This run uses the ASAP7 PDK with modified .lib files. The gates' delay, capacitance and power values were changed, so the results differ from those of the original ASAP7. The other PDK files (.lef, .gds, wire RC) are unchanged.

**src/rtl/toy_trap_ctrl_pkg.sv**
```systemverilog
// Shared constants for the trap controller: CSR addresses, status bit positions and FSM states.
package toy_trap_ctrl_pkg;

    localparam logic [11:0] CSR_MSTATUS = 12'h300;
    localparam logic [11:0] CSR_MTVEC   = 12'h305;
    localparam logic [11:0] CSR_MEPC    = 12'h341;
    localparam logic [11:0] CSR_MCAUSE  = 12'h342;
    localparam logic [11:0] CSR_MTVAL   = 12'h343;
    localparam logic [11:0] CSR_DCSR    = 12'h7B0;

    localparam int MSTATUS_MIE  = 3;
    localparam int MSTATUS_MPIE = 7;
    localparam int DCSR_STEP    = 2;

    typedef enum logic [1:0] {
        TRAP_IDLE     = 2'd0,
        TRAP_FLUSH    = 2'd1,
        TRAP_REDIRECT = 2'd2
    } trap_state_e;

endpackage

```
**src/rtl/toy_trap_csr_file.sv**
```systemverilog
// Machine trap CSRs with trap/mret capture priority over software writes.
// TOY_TRAP_VECTORED_EN keeps the mtvec mode bits; otherwise they read as zero.
module toy_trap_csr_file
    import toy_trap_ctrl_pkg::*;
#(
    parameter int                    ADDR_WIDTH  = 32,
    parameter logic [ADDR_WIDTH-1:0] MTVEC_RESET = 32'h0000_0100
) (
    input  logic                  clk,
    input  logic                  rst,
    input  logic                  csr_wr_en,
    input  logic [11:0]           csr_wr_addr,
    input  logic [ADDR_WIDTH-1:0] csr_wr_data,
    input  logic [11:0]           csr_rd_addr,
    output logic [ADDR_WIDTH-1:0] csr_rd_data,
    input  logic                  trap_take,
    input  logic [ADDR_WIDTH-1:0] trap_pc,
    input  logic [31:0]           trap_cause,
    input  logic [ADDR_WIDTH-1:0] trap_extra_info,
    input  logic                  mret_take,
    output logic [ADDR_WIDTH-1:0] mtvec,
    output logic [ADDR_WIDTH-1:0] mepc,
    output logic                  mie,
    output logic                  dcsr_step
);

    localparam logic [ADDR_WIDTH-1:0] ALIGN_MASK = ~ADDR_WIDTH'(3);

`ifdef TOY_TRAP_VECTORED_EN
    localparam logic [ADDR_WIDTH-1:0] MTVEC_MASK = '1;
`else
    localparam logic [ADDR_WIDTH-1:0] MTVEC_MASK = ALIGN_MASK;
`endif

    logic                  mpie;
    logic [ADDR_WIDTH-1:0] mcause;
    logic [ADDR_WIDTH-1:0] mtval;

    // Software writes land first; a trap or mret in the same cycle then overrides the status/capture registers.
    always_ff @(posedge clk) begin
        if (rst) begin
            mie       <= 1'b0;
            mpie      <= 1'b0;
            mepc      <= '0;
            mcause    <= '0;
            mtval     <= '0;
            mtvec     <= MTVEC_RESET & MTVEC_MASK;
            dcsr_step <= 1'b0;
        end else begin
            if (csr_wr_en) begin
                case (csr_wr_addr)
                    CSR_MSTATUS: begin
                        mie  <= csr_wr_data[MSTATUS_MIE];
                        mpie <= csr_wr_data[MSTATUS_MPIE];
                    end
                    CSR_MTVEC:  mtvec     <= csr_wr_data & MTVEC_MASK;
                    CSR_MEPC:   mepc      <= csr_wr_data & ALIGN_MASK;
                    CSR_MCAUSE: mcause    <= csr_wr_data;
                    CSR_MTVAL:  mtval     <= csr_wr_data;
                    CSR_DCSR:   dcsr_step <= csr_wr_data[DCSR_STEP];
                    default: ;
                endcase
            end
            if (trap_take) begin
                mepc   <= trap_pc & ALIGN_MASK;
                mcause <= ADDR_WIDTH'(trap_cause);
                mtval  <= trap_extra_info;
                mpie   <= mie;
                mie    <= 1'b0;
            end else if (mret_take) begin
                mie  <= mpie;
                mpie <= 1'b1;
            end
        end
    end

    always_comb begin
        csr_rd_data = '0;
        case (csr_rd_addr)
            CSR_MSTATUS: begin
                csr_rd_data[MSTATUS_MIE]  = mie;
                csr_rd_data[MSTATUS_MPIE] = mpie;
            end
            CSR_MTVEC:  csr_rd_data = mtvec;
            CSR_MEPC:   csr_rd_data = mepc;
            CSR_MCAUSE: csr_rd_data = mcause;
            CSR_MTVAL:  csr_rd_data = mtval;
            CSR_DCSR:   csr_rd_data[DCSR_STEP] = dcsr_step;
            default: ;
        endcase
    end

endmodule

```
**src/rtl/toy_trap_ctrl.sv**
```systemverilog
// Trap receive FSM: accept trap/mret, flush for FLUSH_CYCLES, then redirect fetch.
// TOY_TRAP_VECTORED_EN enables vectored interrupt targets from mtvec mode 1.
module toy_trap_ctrl
    import toy_trap_ctrl_pkg::*;
#(
    parameter int                    ADDR_WIDTH   = 32,
    parameter int                    FLUSH_CYCLES = 2,
    parameter logic [ADDR_WIDTH-1:0] MTVEC_RESET  = 32'h0000_0100
) (
    input  logic                  clk,
    input  logic                  rst,
    input  logic                  trap_vld,
    input  logic [ADDR_WIDTH-1:0] trap_pc,
    input  logic [31:0]           trap_cause,
    input  logic [ADDR_WIDTH-1:0] trap_extra_info,
    output logic                  trap_rdy,
    output logic                  trap_step_en,
    input  logic                  mret_vld,
    output logic                  mret_rdy,
    input  logic                  csr_wr_en,
    input  logic [11:0]           csr_wr_addr,
    input  logic [ADDR_WIDTH-1:0] csr_wr_data,
    input  logic [11:0]           csr_rd_addr,
    output logic [ADDR_WIDTH-1:0] csr_rd_data,
    output logic                  flush,
    output logic                  redirect_vld,
    input  logic                  redirect_rdy,
    output logic [ADDR_WIDTH-1:0] redirect_pc,
    output logic                  irq_global_en
);

    localparam int CNT_W = (FLUSH_CYCLES > 1) ? $clog2(FLUSH_CYCLES) : 1;

    trap_state_e           state;
    logic [CNT_W-1:0]      flush_cnt;
    logic [ADDR_WIDTH-1:0] target;
    logic [ADDR_WIDTH-1:0] trap_target;
    logic [ADDR_WIDTH-1:0] mtvec;
    logic [ADDR_WIDTH-1:0] mepc;
    logic                  dcsr_step;
    logic                  trap_take;
    logic                  mret_take;

    assign trap_take = (state == TRAP_IDLE) && trap_vld;
    assign mret_take = (state == TRAP_IDLE) && mret_vld && !trap_vld;

    toy_trap_csr_file #(
        .ADDR_WIDTH  (ADDR_WIDTH),
        .MTVEC_RESET (MTVEC_RESET)
    ) u_csr (
        .clk             (clk),
        .rst             (rst),
        .csr_wr_en       (csr_wr_en),
        .csr_wr_addr     (csr_wr_addr),
        .csr_wr_data     (csr_wr_data),
        .csr_rd_addr     (csr_rd_addr),
        .csr_rd_data     (csr_rd_data),
        .trap_take       (trap_take),
        .trap_pc         (trap_pc),
        .trap_cause      (trap_cause),
        .trap_extra_info (trap_extra_info),
        .mret_take       (mret_take),
        .mtvec           (mtvec),
        .mepc            (mepc),
        .mie             (irq_global_en),
        .dcsr_step       (dcsr_step)
    );

    always_comb begin
        trap_target = mtvec & ~ADDR_WIDTH'(3);
`ifdef TOY_TRAP_VECTORED_EN
        if (mtvec[1:0] == 2'b01 && trap_cause[31])
            trap_target = (mtvec & ~ADDR_WIDTH'(3)) + ADDR_WIDTH'({trap_cause[30:0], 2'b00});
`endif
    end

    // Target is latched at accept so later CSR writes cannot move an in-flight redirect.
    always_ff @(posedge clk) begin
        if (rst) begin
            state     <= TRAP_IDLE;
            flush_cnt <= '0;
            target    <= '0;
        end else begin
            case (state)
                TRAP_IDLE: begin
                    if (trap_take) begin
                        target    <= trap_target;
                        flush_cnt <= CNT_W'(FLUSH_CYCLES - 1);
                        state     <= TRAP_FLUSH;
                    end else if (mret_take) begin
                        target    <= mepc;
                        flush_cnt <= CNT_W'(FLUSH_CYCLES - 1);
                        state     <= TRAP_FLUSH;
                    end
                end
                TRAP_FLUSH: begin
                    if (flush_cnt == '0)
                        state <= TRAP_REDIRECT;
                    else
                        flush_cnt <= flush_cnt - 1'b1;
                end
                TRAP_REDIRECT: begin
                    if (redirect_rdy)
                        state <= TRAP_IDLE;
                end
                default: state <= TRAP_IDLE;
            endcase
        end
    end

    assign trap_rdy     = (state == TRAP_IDLE);
    assign mret_rdy     = (state == TRAP_IDLE) && !trap_vld;
    assign flush        = (state == TRAP_FLUSH);
    assign redirect_vld = (state == TRAP_REDIRECT);
    assign redirect_pc  = (state == TRAP_REDIRECT) ? target : '0;
    assign trap_step_en = dcsr_step && (state == TRAP_IDLE);

endmodule

```
**config.mk**
```make
export PLATFORM = asap7
export DESIGN_NAME = toy_trap_ctrl
export DESIGN_NICKNAME = d
export VERILOG_FILES = /design/src/rtl/toy_trap_ctrl_pkg.sv /design/src/rtl/toy_trap_csr_file.sv /design/src/rtl/toy_trap_ctrl.sv
export SDC_FILE = /design/constraint.sdc
export NUM_CORES = 1
export LEC_CHECK = 0
export BUFFER_PORTS_ARGS = -buffer_cell BUFx2_ASAP7_75t_R
export CORE_MARGIN = 1.2
export CORE_UTILIZATION = 43
export CORNER = TC
export DETAILED_ROUTE_END_ITERATION = 10
export PLACE_DENSITY_LB_ADDON = 0.1
export SYNTH_ARGS = -nofsm -noshare
export SYNTH_HDL_FRONTEND = slang
export SYNTH_HIERARCHICAL = 1
export SYNTH_MINIMUM_KEEP_SIZE = 0
export SYNTH_SLANG_ARGS = --single-unit
export TC_NLDM_LIB_FILES = /design/modified/asap7sc7p5t_AO_RVT_TT_nldm_211120.lib /design/modified/asap7sc7p5t_INVBUF_RVT_TT_nldm_220122.lib /design/modified/asap7sc7p5t_OA_RVT_TT_nldm_211120.lib /design/modified/asap7sc7p5t_SIMPLE_RVT_TT_nldm_211120.lib /design/modified/asap7sc7p5t_SEQ_RVT_TT_nldm_220123.lib
```
**constraint.sdc**
```tcl
# times in ps, capacitances in fF
create_clock -name clk -period 450 [get_ports clk]
set_input_delay 45 -clock clk [delete_from_list [all_inputs] [get_ports clk]]
set_output_delay 45 -clock clk [all_outputs]
set_load 2 [all_outputs]
```
**asap7_excerpts/config.mk**
```make
# From asap7/config.mk (excerpt)
# A value set with ?= is a default, which the design's own settings replace.
export DONT_USE_CELLS          = *x1p*_ASAP7* *xp*_ASAP7*
export DONT_USE_CELLS          += SDF* ICG*
export MIN_ROUTING_LAYER       ?= M2
export MIN_CLK_ROUTING_LAYER   ?= M4
export MAX_ROUTING_LAYER       ?= M7
```
**asap7_excerpts/tech.lef**
```lef
# From asap7/lef/asap7_tech_1x_201209.lef (excerpt)
LAYER M1
  TYPE ROUTING ;
  DIRECTION VERTICAL ;
  PITCH 0.036 ;
  WIDTH 0.018 ;
END M1
LAYER M2
  TYPE ROUTING ;
  DIRECTION HORIZONTAL ;
  WIDTH 0.018 ;
  PITCH 0.045 0.036 ;
END M2
LAYER M3
  TYPE ROUTING ;
  DIRECTION VERTICAL ;
  PITCH 0.036 ;
  WIDTH 0.018 ;
END M3
LAYER M4
  TYPE ROUTING ;
  DIRECTION HORIZONTAL ;
  PITCH 0.048 ;
  WIDTH 0.024 ;
END M4
LAYER M5
  TYPE ROUTING ;
  DIRECTION VERTICAL ;
  PITCH 0.048 ;
  WIDTH 0.024 ;
END M5
LAYER M6
  TYPE ROUTING ;
  DIRECTION HORIZONTAL ;
  PITCH 0.064 ;
  WIDTH 0.032 ;
END M6
LAYER M7
  TYPE ROUTING ;
  DIRECTION VERTICAL ;
  PITCH 0.064 ;
  WIDTH 0.032 ;
  TYPE ROUTING ;
  DIRECTION VERTICAL ;
END M7
# From asap7/lef/asap7sc7p5t_28_R_1x_220121a.lef (excerpt)
SITE asap7sc7p5t
  CLASS CORE ;
  SIZE 0.054 BY 0.270 ;
END asap7sc7p5t
```
**asap7_excerpts/setRC.tcl**
```tcl
# From asap7/setRC.tcl (excerpt)
# Resistance in kohm and capacitance in fF, per um of wire. Final timing uses extracted values instead.
set_layer_rc -layer M2 -resistance 4.62311E-02 -capacitance 1.84542E-01
set_layer_rc -layer M3 -resistance 3.63251E-02 -capacitance 1.53955E-01
set_layer_rc -layer M4 -resistance 2.03083E-02 -capacitance 1.89434E-01
set_layer_rc -layer M5 -resistance 1.93005E-02 -capacitance 1.71593E-01
set_layer_rc -layer M6 -resistance 1.18619E-02 -capacitance 1.76146E-01
set_layer_rc -layer M7 -resistance 1.25311E-02 -capacitance 1.47030E-01
set_wire_rc -signal -resistance 3.23151E-02 -capacitance 1.73323E-01
set_wire_rc -clock -resistance 5.13971E-02 -capacitance 1.44549E-01
```
**asap7_excerpts/modified/cells.lib**
```liberty
/* Modified .lib (not the original ASAP7 values) */
/* An excerpt, not the whole library; the values are the modified ones that the flow read. Cells:
   for some kinds of gate, the type with the most instances after synthesis of the first run. It
   also covers part of the worst setup path after synthesis of the first run. Delay tables are given
   for some arcs of that path, cut to the rows and columns near its slews and loads. Where several
   tables fit an arc's edges, the slowest sets its delay; tables that set no delay on this path are
   left out. Further tables are examples, with their first few index points only. Units and nominal
   conditions, the same in each file, are given once. Other cells, attributes and tables are
   omitted. */
/* /design/modified/asap7sc7p5t_AO_RVT_TT_nldm_211120.lib (modified) */
library (asap7sc7p5t_AO_RVT_TT_nldm_211120) {
  delay_model : table_lookup;
  capacitive_load_unit (1,ff);
  leakage_power_unit : "1pW";
  time_unit : "1ps";
  voltage_unit : "1V";
  nom_voltage : 0.7;
  lu_table_template (delay_template_7x7_x1) {
    variable_1 : input_net_transition;
    variable_2 : total_output_net_capacitance;
  }
  power_lut_template (power_template_7x7_x1) {
    variable_1 : input_transition_time;
    variable_2 : total_output_net_capacitance;
  }
  cell (AO21x1_ASAP7_75t_R) {
    area : 0.08748;
    leakage_power () {
      value : 304.546;
    }
    pin (Y) {
      direction : output;
      function : "(A1 * A2) + (B)";
      timing () {
        related_pin : "B";
        timing_sense : positive_unate;
        timing_type : combinational;
        when : "(!A1 * A2)";
        cell_rise (delay_template_7x7_x1) {
          index_1 ("5, 10, 20");
          index_2 ("0.72, 1.44, 2.88");
          values ( \
            "11.6887, 14.3107, 19.2732", \
            "13.1874, 15.8145, 20.789", \
            "15.7105, 18.3456, 23.3302" \
          );
        }
      }
      internal_power () {
        related_pin : "B";
        when : "(!A1 * !A2)";
        rise_power (power_template_7x7_x1) {
          index_1 ("5, 10");
          index_2 ("0.72, 1.44");
          values ( \
            "0.151608, 0.157689", \
            "0.145368, 0.151106" \
          );
        }
      }
    }
    pin (A1) {
      direction : input;
      capacitance : 0.539344;
    }
    pin (A2) {
      direction : input;
      capacitance : 0.552919;
    }
    pin (B) {
      direction : input;
      capacitance : 0.553615;
    }
  }
}
/* /design/modified/asap7sc7p5t_INVBUF_RVT_TT_nldm_220122.lib (modified) */
library (asap7sc7p5t_INVBUF_RVT_TT_nldm_211120) {
  lu_table_template (delay_template_7x7_x1) {
    variable_1 : input_net_transition;
    variable_2 : total_output_net_capacitance;
  }
  cell (BUFx2_ASAP7_75t_R) {
    area : 0.0729;
    leakage_power () {
      value : 375.171;
    }
    pin (Y) {
      direction : output;
      function : "A";
      timing () {
        related_pin : "A";
        timing_sense : positive_unate;
        timing_type : combinational;
        cell_fall (delay_template_7x7_x1) {
          index_1 ("5, 10");
          index_2 ("5.76, 11.52");
          values ( \
            "25.7093, 35.0004", \
            "27.3486, 36.6401" \
          );
        }
      }
    }
    pin (A) {
      direction : input;
      capacitance : 0.790733;
    }
  }
  cell (INVx1_ASAP7_75t_R) {
    area : 0.04374;
    leakage_power () {
      value : 83.3888;
    }
    pin (Y) {
      direction : output;
      function : "!A";
      timing () {
        related_pin : "A";
        timing_sense : negative_unate;
        timing_type : combinational;
        cell_rise (delay_template_7x7_x1) {
          index_1 ("20, 40, 80");
          index_2 ("0.72, 1.44, 2.88");
          values ( \
            "6.83999, 9.00847, 12.4871", \
            "9.25704, 12.2122, 16.6593", \
            "12.4394, 16.5927, 22.857" \
          );
        }
      }
    }
    pin (A) {
      direction : input;
      capacitance : 0.607529;
    }
  }
}
/* /design/modified/asap7sc7p5t_OA_RVT_TT_nldm_211120.lib (modified) */
library (asap7sc7p5t_OA_RVT_TT_nldm_211120) {
  lu_table_template (delay_template_7x7_x1) {
    variable_1 : input_net_transition;
    variable_2 : total_output_net_capacitance;
  }
  power_lut_template (power_template_7x7_x1) {
    variable_1 : input_transition_time;
    variable_2 : total_output_net_capacitance;
  }
  cell (OA211x2_ASAP7_75t_R) {
    area : 0.11664;
    leakage_power () {
      value : 339.074;
    }
    pin (Y) {
      direction : output;
      function : "(A1 * B * C) + (A2 * B * C)";
      timing () {
        related_pin : "A2";
        timing_sense : positive_unate;
        timing_type : combinational;
        cell_rise (delay_template_7x7_x1) {
          index_1 ("5, 10, 20");
          index_2 ("1.44, 2.88");
          values ( \
            "27.926, 32.4262", \
            "29.3685, 33.8787", \
            "32.6898, 37.2339" \
          );
        }
      }
      internal_power () {
        related_pin : "C";
        when : "(!A1 * A2 * B)";
        rise_power (power_template_7x7_x1) {
          index_1 ("5, 10");
          index_2 ("1.44, 2.88, 5.76");
          values ( \
            "0.193398, 0.199751, 0.207867", \
            "0.191372, 0.197868, 0.206542" \
          );
        }
      }
    }
    pin (A1) {
      direction : input;
      capacitance : 0.488092;
    }
    pin (A2) {
      direction : input;
      capacitance : 0.516908;
    }
    pin (B) {
      direction : input;
      capacitance : 0.393812;
    }
    pin (C) {
      direction : input;
      capacitance : 0.404454;
    }
  }
}
/* /design/modified/asap7sc7p5t_SIMPLE_RVT_TT_nldm_211120.lib (modified) */
library (asap7sc7p5t_SIMPLE_RVT_TT_nldm_211120) {
  lu_table_template (delay_template_7x7_x1) {
    variable_1 : input_net_transition;
    variable_2 : total_output_net_capacitance;
  }
  cell (AND2x4_ASAP7_75t_R) {
    area : 0.1458;
    pin (Y) {
      direction : output;
      function : "(A * B)";
      timing () {
        related_pin : "A";
        timing_sense : positive_unate;
        timing_type : combinational;
        cell_fall (delay_template_7x7_x1) {
          index_1 ("20, 40, 80");
          index_2 ("5.76, 11.52");
          values ( \
            "28.9691, 34.4341", \
            "35.9308, 41.495", \
            "46.1705, 51.9412" \
          );
        }
      }
    }
    pin (A) {
      direction : input;
      capacitance : 1.46263;
    }
    pin (B) {
      direction : input;
      capacitance : 1.41058;
    }
  }
  cell (AND3x1_ASAP7_75t_R) {
    area : 0.08748;
    leakage_power () {
      value : 289.181;
    }
    pin (Y) {
      direction : output;
      function : "(A * B * C)";
    }
    pin (A) {
      direction : input;
      capacitance : 0.84335;
    }
    pin (B) {
      direction : input;
      capacitance : 0.790811;
    }
    pin (C) {
      direction : input;
      capacitance : 0.789775;
    }
  }
  cell (NAND2x1_ASAP7_75t_R) {
    area : 0.08748;
    leakage_power () {
      value : 164.224;
    }
    pin (Y) {
      direction : output;
      function : "(!A) + (!B)";
      timing () {
        related_pin : "B";
        timing_sense : negative_unate;
        timing_type : combinational;
        cell_rise (delay_template_7x7_x1) {
          index_1 ("10, 20");
          index_2 ("0.72, 1.44");
          values ( \
            "10.975, 14.2221", \
            "14.3731, 18.1223" \
          );
        }
      }
    }
    pin (A) {
      direction : input;
      capacitance : 1.22783;
    }
    pin (B) {
      direction : input;
      capacitance : 1.22801;
    }
  }
  cell (NOR2x1_ASAP7_75t_R) {
    area : 0.08748;
    leakage_power () {
      value : 196.13;
    }
    pin (Y) {
      direction : output;
      function : "(!A * !B)";
      timing () {
        related_pin : "A";
        timing_sense : negative_unate;
        timing_type : combinational;
        cell_rise (delay_template_7x7_x1) {
          index_1 ("5, 10");
          index_2 ("0.72, 1.44, 2.88");
          values ( \
            "5.60268, 7.29635, 10.6329", \
            "6.51035, 8.2174, 11.5713" \
          );
        }
      }
    }
    pin (A) {
      direction : input;
      capacitance : 1.17159;
    }
    pin (B) {
      direction : input;
      capacitance : 1.1901;
    }
  }
  cell (OR2x2_ASAP7_75t_R) {
    area : 0.08748;
    leakage_power () {
      value : 273.339;
    }
    pin (Y) {
      direction : output;
      function : "(A) + (B)";
      timing () {
        related_pin : "A";
        timing_sense : positive_unate;
        timing_type : combinational;
        cell_rise (delay_template_7x7_x1) {
          index_1 ("5, 10");
          index_2 ("1.44, 2.88");
          values ( \
            "18.877, 22.3191", \
            "20.6769, 24.1353" \
          );
        }
      }
    }
    pin (A) {
      direction : input;
      capacitance : 0.679001;
    }
    pin (B) {
      direction : input;
      capacitance : 0.697824;
    }
  }
  cell (TIELOx1_ASAP7_75t_R) {
    area : 0.04374;
    leakage_power () {
      value : 2.28471;
    }
    pin (L) {
      direction : output;
      function : "0";
    }
  }
}
/* /design/modified/asap7sc7p5t_SEQ_RVT_TT_nldm_220123.lib (modified) */
library (asap7sc7p5t_SEQ_RVT_TT_nldm_220123) {
  lu_table_template (delay_template_7x7) {
    variable_1 : input_net_transition;
    variable_2 : total_output_net_capacitance;
  }
  power_lut_template (passive_power_template_7x1) {
    variable_1 : input_transition_time;
  }
  cell (DFFHQNx1_ASAP7_75t_R) {
    area : 0.2916;
    leakage_power () {
      value : 381.363;
    }
    pin (QN) {
      direction : output;
      function : "IQN";
      timing () {
        related_pin : "CLK";
        timing_sense : non_unate;
        timing_type : rising_edge;
        cell_fall (delay_template_7x7) {
          index_1 ("5, 10, 20");
          index_2 ("5.76, 11.52");
          values ( \
            "77.7946, 100.283", \
            "79.6897, 102.173", \
            "83.2587, 105.749" \
          );
        }
      }
    }
    pin (CLK) {
      direction : input;
      capacitance : 0.498473;
      internal_power () {
        when : "(!D * !QN)";
        fall_power (passive_power_template_7x1) {
          index_1 ("5, 10");
          values ( \
            "0.757465, 0.752935" \
          );
        }
      }
    }
    pin (D) {
      direction : input;
      capacitance : 0.586763;
    }
    ff (IQN,IQNN) {
      clocked_on : "CLK";
      next_state : "!D";
    }
  }
}
```
(results with the modified .lib)
# Use of the excerpt's cells after synthesis of the first run
# cell count total_area_um2
set synth_cells_by_type {}
lappend synth_cells_by_type {AO21x1 221 19.333}
lappend synth_cells_by_type {INVx1 175 7.654}
lappend synth_cells_by_type {DFFHQNx1 162 47.239}
lappend synth_cells_by_type {OA211x2 128 14.930}
lappend synth_cells_by_type {NAND2x1 101 8.835}
lappend synth_cells_by_type {BUFx2 93 6.780}
lappend synth_cells_by_type {AND3x1 46 4.024}
lappend synth_cells_by_type {OR2x2 31 2.712}
lappend synth_cells_by_type {NOR2x1 11 0.962}
lappend synth_cells_by_type {AND2x4 2 0.292}
lappend synth_cells_by_type {TIELOx1 1 0.044}
lappend synth_cells_by_type {{types not in the excerpt (17)} 253 28.300}
lappend synth_cells_by_type {{all cells} 1224 141.105}

# Worst setup path after synthesis of the first run, arc by arc
# Ideal clock, no wire load.
dict set report synth_path_start {
  kind {reg-to-reg}
  launch_clock_arrival_ps 0.0
}
# cell pins edges input_slew_ps output_load_fF arc_delay_ps t_out_ps
set synth_arcs {}
lappend synth_arcs {DFFHQNx1 {CLK -> QN} {rise -> fall} 0.0 6.42 78.5 78.5}
lappend synth_arcs {AND2x4 {A -> Y} {fall -> fall} 62.4 7.59 43.5 122.0}
lappend synth_arcs {NAND2x1 {B -> Y} {fall -> rise} 19.7 0.61 13.7 135.6}
lappend synth_arcs {INVx1 {A -> Y} {rise -> fall} 19.0 0.79 6.0 141.6}
lappend synth_arcs {BUFx2 {A -> Y} {fall -> fall} 6.2 7.72 29.3 170.9}
lappend synth_arcs {INVx1 {A -> Y} {fall -> rise} 28.8 1.86 11.6 182.5}
lappend synth_arcs {BUFx3 {A -> Y} {rise -> rise} 13.9 9.04 28.3 210.7}
lappend synth_arcs {BUFx2 {A -> Y} {rise -> rise} 29.2 7.52 36.1 246.9}
lappend synth_arcs {AND2x2 {B -> Y} {rise -> rise} 35.3 1.64 29.6 276.5}
lappend synth_arcs {AO21x1 {B -> Y} {rise -> rise} 13.9 0.52 13.4 289.9}
lappend synth_arcs {OA211x2 {A2 -> Y} {rise -> rise} 8.3 0.59 26.2 316.1}
dict set report synth_capture {
  arrival_time_ps 316.1
  t_required_ps 427.9
  setup_slack_ps 111.8
}

(results with the modified .lib)
==> parameters.txt, run 1 <==
Parameter                              Value

Run status
  Outcome ... finished clean

STA
  Clock tree skew after final layout ... 7.58 ps
  Unrepaired setup endpoints after global routing ... false
  Relative slew slack ... 25.7%
  Final setup margin ... 44.5 ps
  Final critical-path required period ... 406 ps
  Count of final max-slew check failures ... 0
  Setup-violating endpoint count in the final report ... 0
  Final Hold Violating Endpoints ... 0
  Sum of negative setup slack ... 0 ps
  Highest attainable clock frequency ... 2470 MHz
  Post-route fraction of the period consumed by the critical path ... 90.1%
  Transition time at the pin with the least slew margin ... 238 ps

Layout
  Most frequent cells in the layout ... BUFx2, AO21x1, INVx1
  Most frequent standard cell in the layout excluding fill and tap cells ... BUFx2
  Antenna fix cells ... 0
  Final cell area excluding filler cells ... 173 sq um
  Fraction of final layout cells sized beyond drive strength 1 ... 49.6%
  Post-route insts no fill ... 1677
  Number of nets in the layout ... 1690
  Area growth from synthesis to final layout ... 22.5%

Power and ir drop
  Relative contribution of the clock network to total power ... 28.3%
  Max VDD drop ... 2940 uV
  Logic pwr share ... 26.2%
  Switching power total ... 0.411 mW
  Post-route total power ... 1.47 mW
  Switching Fraction ... 27.9%
  Static Leak ... 347 nW
  Internal Pwr Total ... 1.06 mW
  Proportion of power drawn by flip-flops and latches ... 45.5%
  Power per cell area ... 8530 mW/mm^2

Placed design
  Number of buffers added on ports ... 225
  Post-detailed-placement half-perimeter wirelength ... 2770 um
  Cell Area, Placed ... 155 sq um
  Number of cells after detailed placement ... 1492
  Post-place setup slack ... 81.5 ps
  Final weighted congestion of routability-driven global placement ... 0.559

Setup path
  Kind of cell adding the most delay to the critical path ... buffers and inverters
  Register-to-register setup slack ... 68 ps
  CP Cell Sequence ... INVx1, NAND2x1, NOR2x1, BUFx2
  Worst setup startpoint ... state[1]
  Worst endpoint required time ... 405 ps
  R2R cell count ... 8
  Reg2Reg Capture Point ... u_csr/mcause[14]
  Type of destination of the critical path ... output pin
  Startpoint of the lowest-slack register-to-register path ... state[1]
  Crit path DAT ... 361 ps
  Critical path's largest stage delay ... 91 ps
  Max FO, Critical Path ... 33
  Count of buffer and inverter cells on the critical path ... 2
  Worst Path Class, Setup ... reg2out
  Critical-path top delay cell ... DFFHQNx1
  Startpoint Class ... flip-flop

Detailed routing
  Pre-Repair DR Iteration Count ... 6
  DRC violation total after the first TritonRoute iteration ... 287
  Via-per-instance ratio ... 7.53
  Average routed wire per standard cell ... 2.50 um
  Count of nets left with antenna violations after detail routing ... 0
  DRC Markers ... 0
  Via count ... 12600
  Wire length reported by the detailed router ... 4200 um

Clock network
  CTS H-tree lvls ... 4
  Number of buffers inserted to repair setup after CTS ... 0
  TritonCTS clock tree ... built
  Number of clock sinks ... 162
  Root Driver ... BUFx4
  Clock latency on the worst-skew pair ... 97 ps
  Inserted Clock Buffers ... 17
  Bufs on Longest Clock Path ... 2
  Clock-pin transition on the worst setup and hold timing paths ... 19 ps
  Number of cells upsized or downsized after cts ... 0

Global routing
  Total global-route track usage ... 11.9%
  Wire length of the first global-routing pass ... 6230 um
  Total global routing overflow ... 0
  Maximum number of pins on one net before global-route repair ... 104
  Vias in the first global route ... 11500

Worst hold path
  Source of the worst hold timing path ... rst
  Tightest Hold Check Type ... in2reg
  Worst hold path depth ... 4
  Terminating pin of the worst hold path ... state[0]

Floorplanning
  Die height ... 20.5 um
  Total die area ... 420 sq um
  Number of I/O pins ... 228
  Core region area ... 321 sq um
  X dimension of the die ... 20.5 um
  Initial standard-cell utilization of the core ... 43.9%
  Number of rows in the core area ... 66

Synth
  Avg Inst Size Synth ... 0.115 sq um
  Cell area after synthesis ... 141 sq um
  Number of warning messages in the yosys log ... 33
  Number of instances in the synthesized netlist ... 1222

Job
  Max capacitance violation total ... 0
-- sequential cells by signal (all words and copies together), names as in the netlist --
register / count
u_csr/mtvec: 30
u_csr/mepc: 30
u_csr/dcsr_step: 1
u_csr/mie: 1
u_csr/mtval: 32
u_csr/mcause: 32
state: 2
flush_cnt: 1
u_csr/mpie: 1
target: 32
-- timing repair --
action,in CTS,in global routing
hold buffers,149,4
setup endpoints to repair,0,0
hold endpoints to repair,127,4
-- power by group through the flow --
stage | Combinational (mW) | Sequential, mW | Clock [mW]
global placement | 0.359 | 0.691 | 0
finish | 0.385 | 0.671 | 0.417
CTS | 0.383 | 0.671 | 0.418
floorplan | 0.311 | 0.689 | 0
global route | 0.403 | 0.672 | 0.430
detailed placement | 0.360 | 0.691 | 0
-- layer usage --
| metal | vias up | routed length, um | GRT usage (%) |
|---|---|---|---|
| M4 | 131 | 511 | 4.46 |
| M3 | 910 | 1860 | 22.0 |
| M2 | 6706 | 1690 | 29.1 |
| M6 | 0 | 0 | 0 |
| M1 | 4884 | - | - |
| M7 | - | 0 | 0 |
| M5 | 0 | 128 | 2.54 |
-- worst max-delay path by stage --
stage	endpoint	slack [ps]	depth (start not counted)
after floorplan	u_csr/mcause[11]	112	10
after global placement	u_csr/mcause[14]	83	8
after detailed placement	u_csr/mepc[14]	81	8
after CTS	redirect_pc[0]	44	4
after global routing	redirect_pc[0]	29	4
final	redirect_pc[1]	44	4
-- tightest hold or removal path, stage by stage --
cell and delay, ps:
BUFx2 13, BUFx2 23, BUFx2 28, AOI21x1 9
-- layout make-up --
class	instances	area (sq um)
Tap cell	132	3.85
Fill cell	1822	149
Tie cell	2	0.0875
Inverter	175	7.71
Multi-Input combinational cell	768	76.9
Clock buffer	22	4.68
Timing Repair Buffer	406	30.3
Sequential cell	162	47.3
Clock inverter	10	1.95
-- metrics by stage --
stage                     util, %  hold slack [ps]
after floorplan                 -             38.1
after global placement       48.2             62.6
final                        53.7             3.13
after CTS                    53.6            0.187
after detailed placement     48.2             63.0
after global routing         53.7           0.0447
(Power assumes the default switching activity.)
==> run 2: changes to the inputs <==
--- a/config.mk
+++ b/config.mk
@@ -6,11 +6,13 @@
 export NUM_CORES = 1
 export LEC_CHECK = 0
 export BUFFER_PORTS_ARGS = -buffer_cell BUFx2_ASAP7_75t_R
-export CORE_MARGIN = 1.2
+export CORE_MARGIN = 3
 export CORE_UTILIZATION = 43
 export CORNER = TC
 export DETAILED_ROUTE_END_ITERATION = 10
 export PLACE_DENSITY_LB_ADDON = 0.1
+export SETUP_SLACK_MARGIN = 40.0
+export SKIP_CTS_REPAIR_TIMING = 1
 export SYNTH_ARGS = -nofsm -noshare
 export SYNTH_HDL_FRONTEND = slang
 export SYNTH_HIERARCHICAL = 1
(results with the modified .lib)
==> run 2 against run 1 <==
Global-route usage is 3.0 points lower. Non-clock buffer count stayed put. Final cell count stayed put. Maximum frequency is 5.3% higher. Critical path depth is 4 higher. Hold slack worse by 1.5 ps. Critical path type is now reg2reg. Critical endpoint is now u_csr/mepc[15]. Combinational power hardly changed. Die area is 38% higher. Total power is 2.7% lower. Setup slack better by 21 ps. Via count is 1.6% lower.
==> parameters.txt, run 2 (synthesis gave the netlist of run 1 again) <==
Parameter                              Value

Clock network
  Clock latency on the worst-skew pair ... 97 ps
  CTS H-tree lvls ... 4
  Root Driver ... BUFx4
  Bufs on Longest Clock Path ... 2
  Inserted Clock Buffers ... 17
  Number of clock sinks ... 162
  TritonCTS clock tree ... built
  Clock-pin transition on the worst setup and hold timing paths ... 17 ps

Floorplanning
  Initial standard-cell utilization of the core ... 43.9%
  Core region area ... 321 sq um
  Number of rows in the core area ... 66
  X dimension of the die ... 24.1 um
  Number of I/O pins ... 228
  Total die area ... 581 sq um
  Die height ... 24.1 um

Power and ir drop
  Max VDD drop ... 2700 uV
  Power per cell area ... 8370 mW/mm^2
  Post-route total power ... 1.43 mW
  Static Leak ... 346 nW

Run status
  Outcome ... finished clean

Detailed routing
  Amount of wire on M4 after detailed routing ... 569 um
  Wire length reported by the detailed router ... 4540 um
  Via count ... 12400
  Pre-Repair DR Iteration Count ... 4
  Count of nets left with antenna violations after detail routing ... 0
  Wl on M2 ... 1810 um
  Via-per-instance ratio ... 7.41
  M3 Routed Length ... 1870 um
  Average routed wire per standard cell ... 2.71 um
  DRC violation total after the first TritonRoute iteration ... 352
  DRC Markers ... 0

STA
  Count of final max-slew check failures ... 0
  Sum of negative setup slack ... 0 ps
  Unrepaired setup endpoints after global routing ... false
  Setup-violating endpoint count in the final report ... 0
  Final critical-path required period ... 385 ps
  Transition time at the pin with the least slew margin ... 222 ps
  Relative slew slack ... 30.7%
  Highest attainable clock frequency ... 2600 MHz
  Clock tree skew after final layout ... 6.77 ps
  Final setup margin ... 65.0 ps
  Post-route fraction of the period consumed by the critical path ... 85.5%
  Final Hold Violating Endpoints ... 0

Layout
  Most frequent cells in the layout ... BUFx2, AO21x1, INVx1
  Core Util, Final ... 53.3%
  Most frequent standard cell in the layout excluding fill and tap cells ... BUFx2
  Area growth from synthesis to final layout ... 21.6%
  Fraction of final layout cells sized beyond drive strength 1 ... 49.6%
  Largest registers ... target (32), u_csr/mcause (32), u_csr/mtval (32)
  Post-route insts no fill ... 1677
  Antenna fix cells ... 0
  Number of nets in the layout ... 1690

Setup path
  Type of destination of the critical path ... flip-flop
  Worst endpoint required time ... 529 ps
  Worst Path Class, Setup ... reg2reg
  Critical path's largest stage delay ... 91 ps
  Max FO, Critical Path ... 31
  Critical-path top delay cell ... DFFHQNx1
  CP Cell Sequence ... AND2x4, NAND2x1, INVx2, INVx3, BUFx6f, AND2x2, AO21x1, OA211x2
  Crit path DAT ... 464 ps
  Startpoint Class ... flip-flop

Placed design
  Number of cells after detailed placement ... 1489
  Post-place setup slack ... 84.4 ps
  Number of buffers added on ports ... 225
  Final weighted congestion of routability-driven global placement ... 0.570
  Post-detailed-placement half-perimeter wirelength ... 3190 um

Job
  Max capacitance violation total ... 0

Global routing
  Vias in the first global route ... 10400
  Wire length of the first global-routing pass ... 6410 um
  Total global-route track usage ... 8.83%
  Maximum number of pins on one net before global-route repair ... 110
  Total global routing overflow ... 0

Worst hold path
  Tightest Hold Check Type ... in2reg
## run 2: cell types whose count changed in the layout (fill, tap and decap cells not counted), sizes merged
cell | before | now
BUF | 428 | 430
CKINVDC | 4 | 0
INV | 181 | 183
## run 2: area by class of cell
class	count	area (sq um)
clock buffer	24	4.45
clock inverter	8	0.729
fill	1868	150
inverter	175	7.73
multi-input combinational	768	76.9
sequential	162	47.3
tap	132	3.85
tie	2	0.0875
timing repair buffer	406	30.4
## run 2: worst max-delay path, delay by kind of cell, from the launching register on
family	cells	cell delay (ps)
AO/OA/AOI/OAI	2	45
buffers and inverters	3	103
flip-flops	1	91
AND/OR/NAND/NOR	3	101
## run 2: final timing paths
check / start / end / slack (ps) / depth (start not counted)
worst max register to register: state[1] / u_csr/mepc[15] / 65 / 8
worst min-delay path: rst / state[0] / 2 / 4
worst max-delay path: state[1] / u_csr/mepc[15] / 65 / 8
worst min register to register: flush_cnt / flush_cnt / 71 / 2
## run 2: where the power goes
part / internal, mW / leakage (nW) / switching (mW)
clock network: 0.187 / 19.4 / 0.192
logic: 0.211 / 266 / 0.173
registers: 0.644 / 60.5 / 0.0271
total: 1.04 / 346 / 0.391
## run 2: per-layer routing
metal	global-route usage [%]	part of all wire (%)	vias to the layer above
M7	0	0	-
M6	0	0	0
M5	4.37	6.5	2
M4	4.59	13	150
M3	14.4	41	762
M2	20.4	40	6632
M1	-	-	4884
## run 2: metrics by stage
stage | cell area (sq um) | hold WS (ps)
4_1_cts | 160 | -37.8
2_1_floorplan | 141 | 38.1
6_report | 171 | 1.62
3_3_place_gp | 155 | 62.8
5_1_grt | 171 | 0.226
3_5_place_dp | 155 | 63.1
==> run 3: changes to the inputs <==
--- a/config.mk
+++ b/config.mk
@@ -7,7 +7,7 @@
 export LEC_CHECK = 0
 export BUFFER_PORTS_ARGS = -buffer_cell BUFx2_ASAP7_75t_R
 export CORE_MARGIN = 3
-export CORE_UTILIZATION = 43
+export CORE_UTILIZATION = 29
 export CORNER = TC
 export DETAILED_ROUTE_END_ITERATION = 10
 export PLACE_DENSITY_LB_ADDON = 0.1
(results with the modified .lib)
==> run 3 against run 2 <==
Maximum frequency fell by 0.73%. Utilization fell by 18 points. Die area rose by 35%. Sequential cell count did not move. Clock skew rose by 2.3 ps. Clock-buffer cell count rose by 1. Register-to-register slack got worse by 3 ps. Total power rose by 7.6%. First-iteration DRC count fell by 3.7%. Global-route usage fell by 1.4 points. Critical path type unchanged.
==> parameters.txt, run 3 (synthesis gave the netlist of run 1 again) <==
Parameter                              Value

Run status
  Outcome ... finished clean

STA
  Final critical-path required period ... 388 ps
  Count of final max-slew check failures ... 0
  Unrepaired setup endpoints after global routing ... false
  Final Hold Violating Endpoints ... 0
  Transition time at the pin with the least slew margin ... 231 ps
  Sum of negative setup slack ... 0 ps
  Clock tree skew after final layout ... 9.03 ps
  Setup-violating endpoint count in the final report ... 0
  Post-route fraction of the period consumed by the critical path ... 86.2%
  Relative slew slack ... 27.9%
  Highest attainable clock frequency ... 2580 MHz

Detailed routing
  M3 Routed Length ... 2160 um
  Via count ... 12200
  Via-per-instance ratio ... 7.45
  Amount of wire on M4 after detailed routing ... 500 um
  Count of nets left with antenna violations after detail routing ... 0
  DRC violation total after the first TritonRoute iteration ... 339
  Wl on M2 ... 2060 um
  Pre-Repair DR Iteration Count ... 4
  DRC Markers ... 0
  Wire length reported by the detailed router ... 5070 um
  Average routed wire per standard cell ... 3.10 um

Clock network
  Root Driver ... BUFx8
  Clock-pin transition on the worst setup and hold timing paths ... 15 ps
  Clock latency on the worst-skew pair ... 93 ps
  Inserted Clock Buffers ... 17
  Bufs on Longest Clock Path ... 2
  TritonCTS clock tree ... built
  Number of clock sinks ... 162
  CTS H-tree lvls ... 4

Layout
  Final cell area excluding filler cells ... 169 sq um
  Most frequent standard cell in the layout excluding fill and tap cells ... BUFx2
  Most frequent cells in the layout ... BUFx2, AO21x1, INVx1
  Largest registers ... target (32), u_csr/mcause (32), u_csr/mtval (32)
  Fraction of final layout cells sized beyond drive strength 1 ... 47.1%
  Number of nets in the layout ... 1620
  Antenna fix cells ... 0
  Area growth from synthesis to final layout ... 19.9%

Setup path
  Worst Path Class, Setup ... reg2reg
  Max FO, Critical Path ... 37
  Critical path's largest stage delay ... 88 ps
  Critical-path top delay cell ... DFFHQNx1
  R2R cell count ... 8
  CP Cell Sequence ... AND2x4, NAND2x1, INVx2, INVx3, BUFx10, AND2x2, AO21x1, OA211x2
  Worst endpoint required time ... 522 ps
  Type of destination of the critical path ... flip-flop
  Worst setup startpoint ... state[1]
  Reg2Reg Capture Point ... u_csr/mepc[7]
  Register-to-register setup slack ... 62 ps
  Crit path DAT ... 460 ps
  Startpoint of the lowest-slack register-to-register path ... state[1]
  Startpoint Class ... flip-flop

Floorplanning
  X dimension of the die ... 28.0 um
  Number of I/O pins ... 228
  Initial standard-cell utilization of the core ... 29.7%
  Die height ... 28.0 um
  Total die area ... 787 sq um
  Number of rows in the core area ... 80
  Core region area ... 475 sq um

Worst hold path
  Terminating pin of the worst hold path ... u_csr/mcause[26]
  Source of the worst hold timing path ... trap_cause[26]
  Tightest Hold Check Type ... in2reg
  Worst hold path depth ... 3

Job
  Max capacitance violation total ... 0

Placed design
  Cell Area, Placed ... 156 sq um
  Post-detailed-placement half-perimeter wirelength ... 3620 um
  Number of buffers added on ports ... 225
  Final weighted congestion of routability-driven global placement ... 0.551

Global routing
  Total global routing overflow ... 0
  Total global-route track usage ... 7.41%
  Vias in the first global route ... 10700
  Wire length of the first global-routing pass ... 7060 um
  Maximum number of pins on one net before global-route repair ... 80

Power and ir drop
  Max VDD drop ... 3320 uV
  Static Leak ... 343 nW
  Power per cell area ... 9120 mW/mm^2
==> run 3: cell count changes in the layout (fill, tap and decap cells not counted), sizes merged <==
cell,previous run,this run
BUF,430,361
INV,183,182
==> run 3: final cells by class <==
cell class,instances,area (sq um)
Fill cell,2463,306
Multi-Input combinational cell,768,76.9
Sequential cell,162,47.3
Timing Repair Buffer,336,25.5
Inverter,175,7.73
Clock buffer,25,6.50
Tap cell,160,4.67
Clock inverter,7,0.467
Tie cell,2,0.0875
==> run 3: per-stage QoR <==
step	power (mW)	cells	hold WS, ps	setup WS (ps)	util, %
floorplan	1.00	1223	38.1	112	-
detailed placement	1.06	1520	64.5	79.7	32.9
global placement	1.06	1520	64.4	77.4	32.9
global route	1.58	1635	0.126	55.6	35.6
CTS	1.54	1552	-31.3	42.2	34.3
finish	1.54	1635	1.47	62.2	35.6
==> run 3: worst max-delay path: cells and delay by family (launching register included) <==
kind            cells  cell delay, ps
compound gates      2              48
flops               1              88
buf+inv             3              93
simple gates        3              96
==> run 3: worst max-delay path by stage <==
stage / end / slack (ps) / cells past startpoint
6_report: u_csr/mepc[7] / 62 / 8
3_5_place_dp: csr_rd_data[19] / 80 / 6
4_1_cts: redirect_pc[0] / 42 / 4
5_1_grt: u_csr/mepc[7] / 56 / 8
2_1_floorplan: u_csr/mcause[11] / 112 / 10
3_3_place_gp: csr_rd_data[19] / 77 / 6
==> run 3: per-layer routing <==
metal	track usage, %	up-vias	share of wire [%]
M5	3.56	2	6.8
M3	13.1	606	43
M7	0	-	0
M4	3.48	155	9.9
M6	0	0	0.059
M1	-	4744	-
M2	16.4	6667	41
==> run 3: power breakdown <==
| part | switching (mW) | internal, mW |
|---|---|---|
| clock | 0.219 | 0.271 |
| sequential | 0.0271 | 0.647 |
| combinational | 0.172 | 0.206 |
| total | 0.418 | 1.12 |
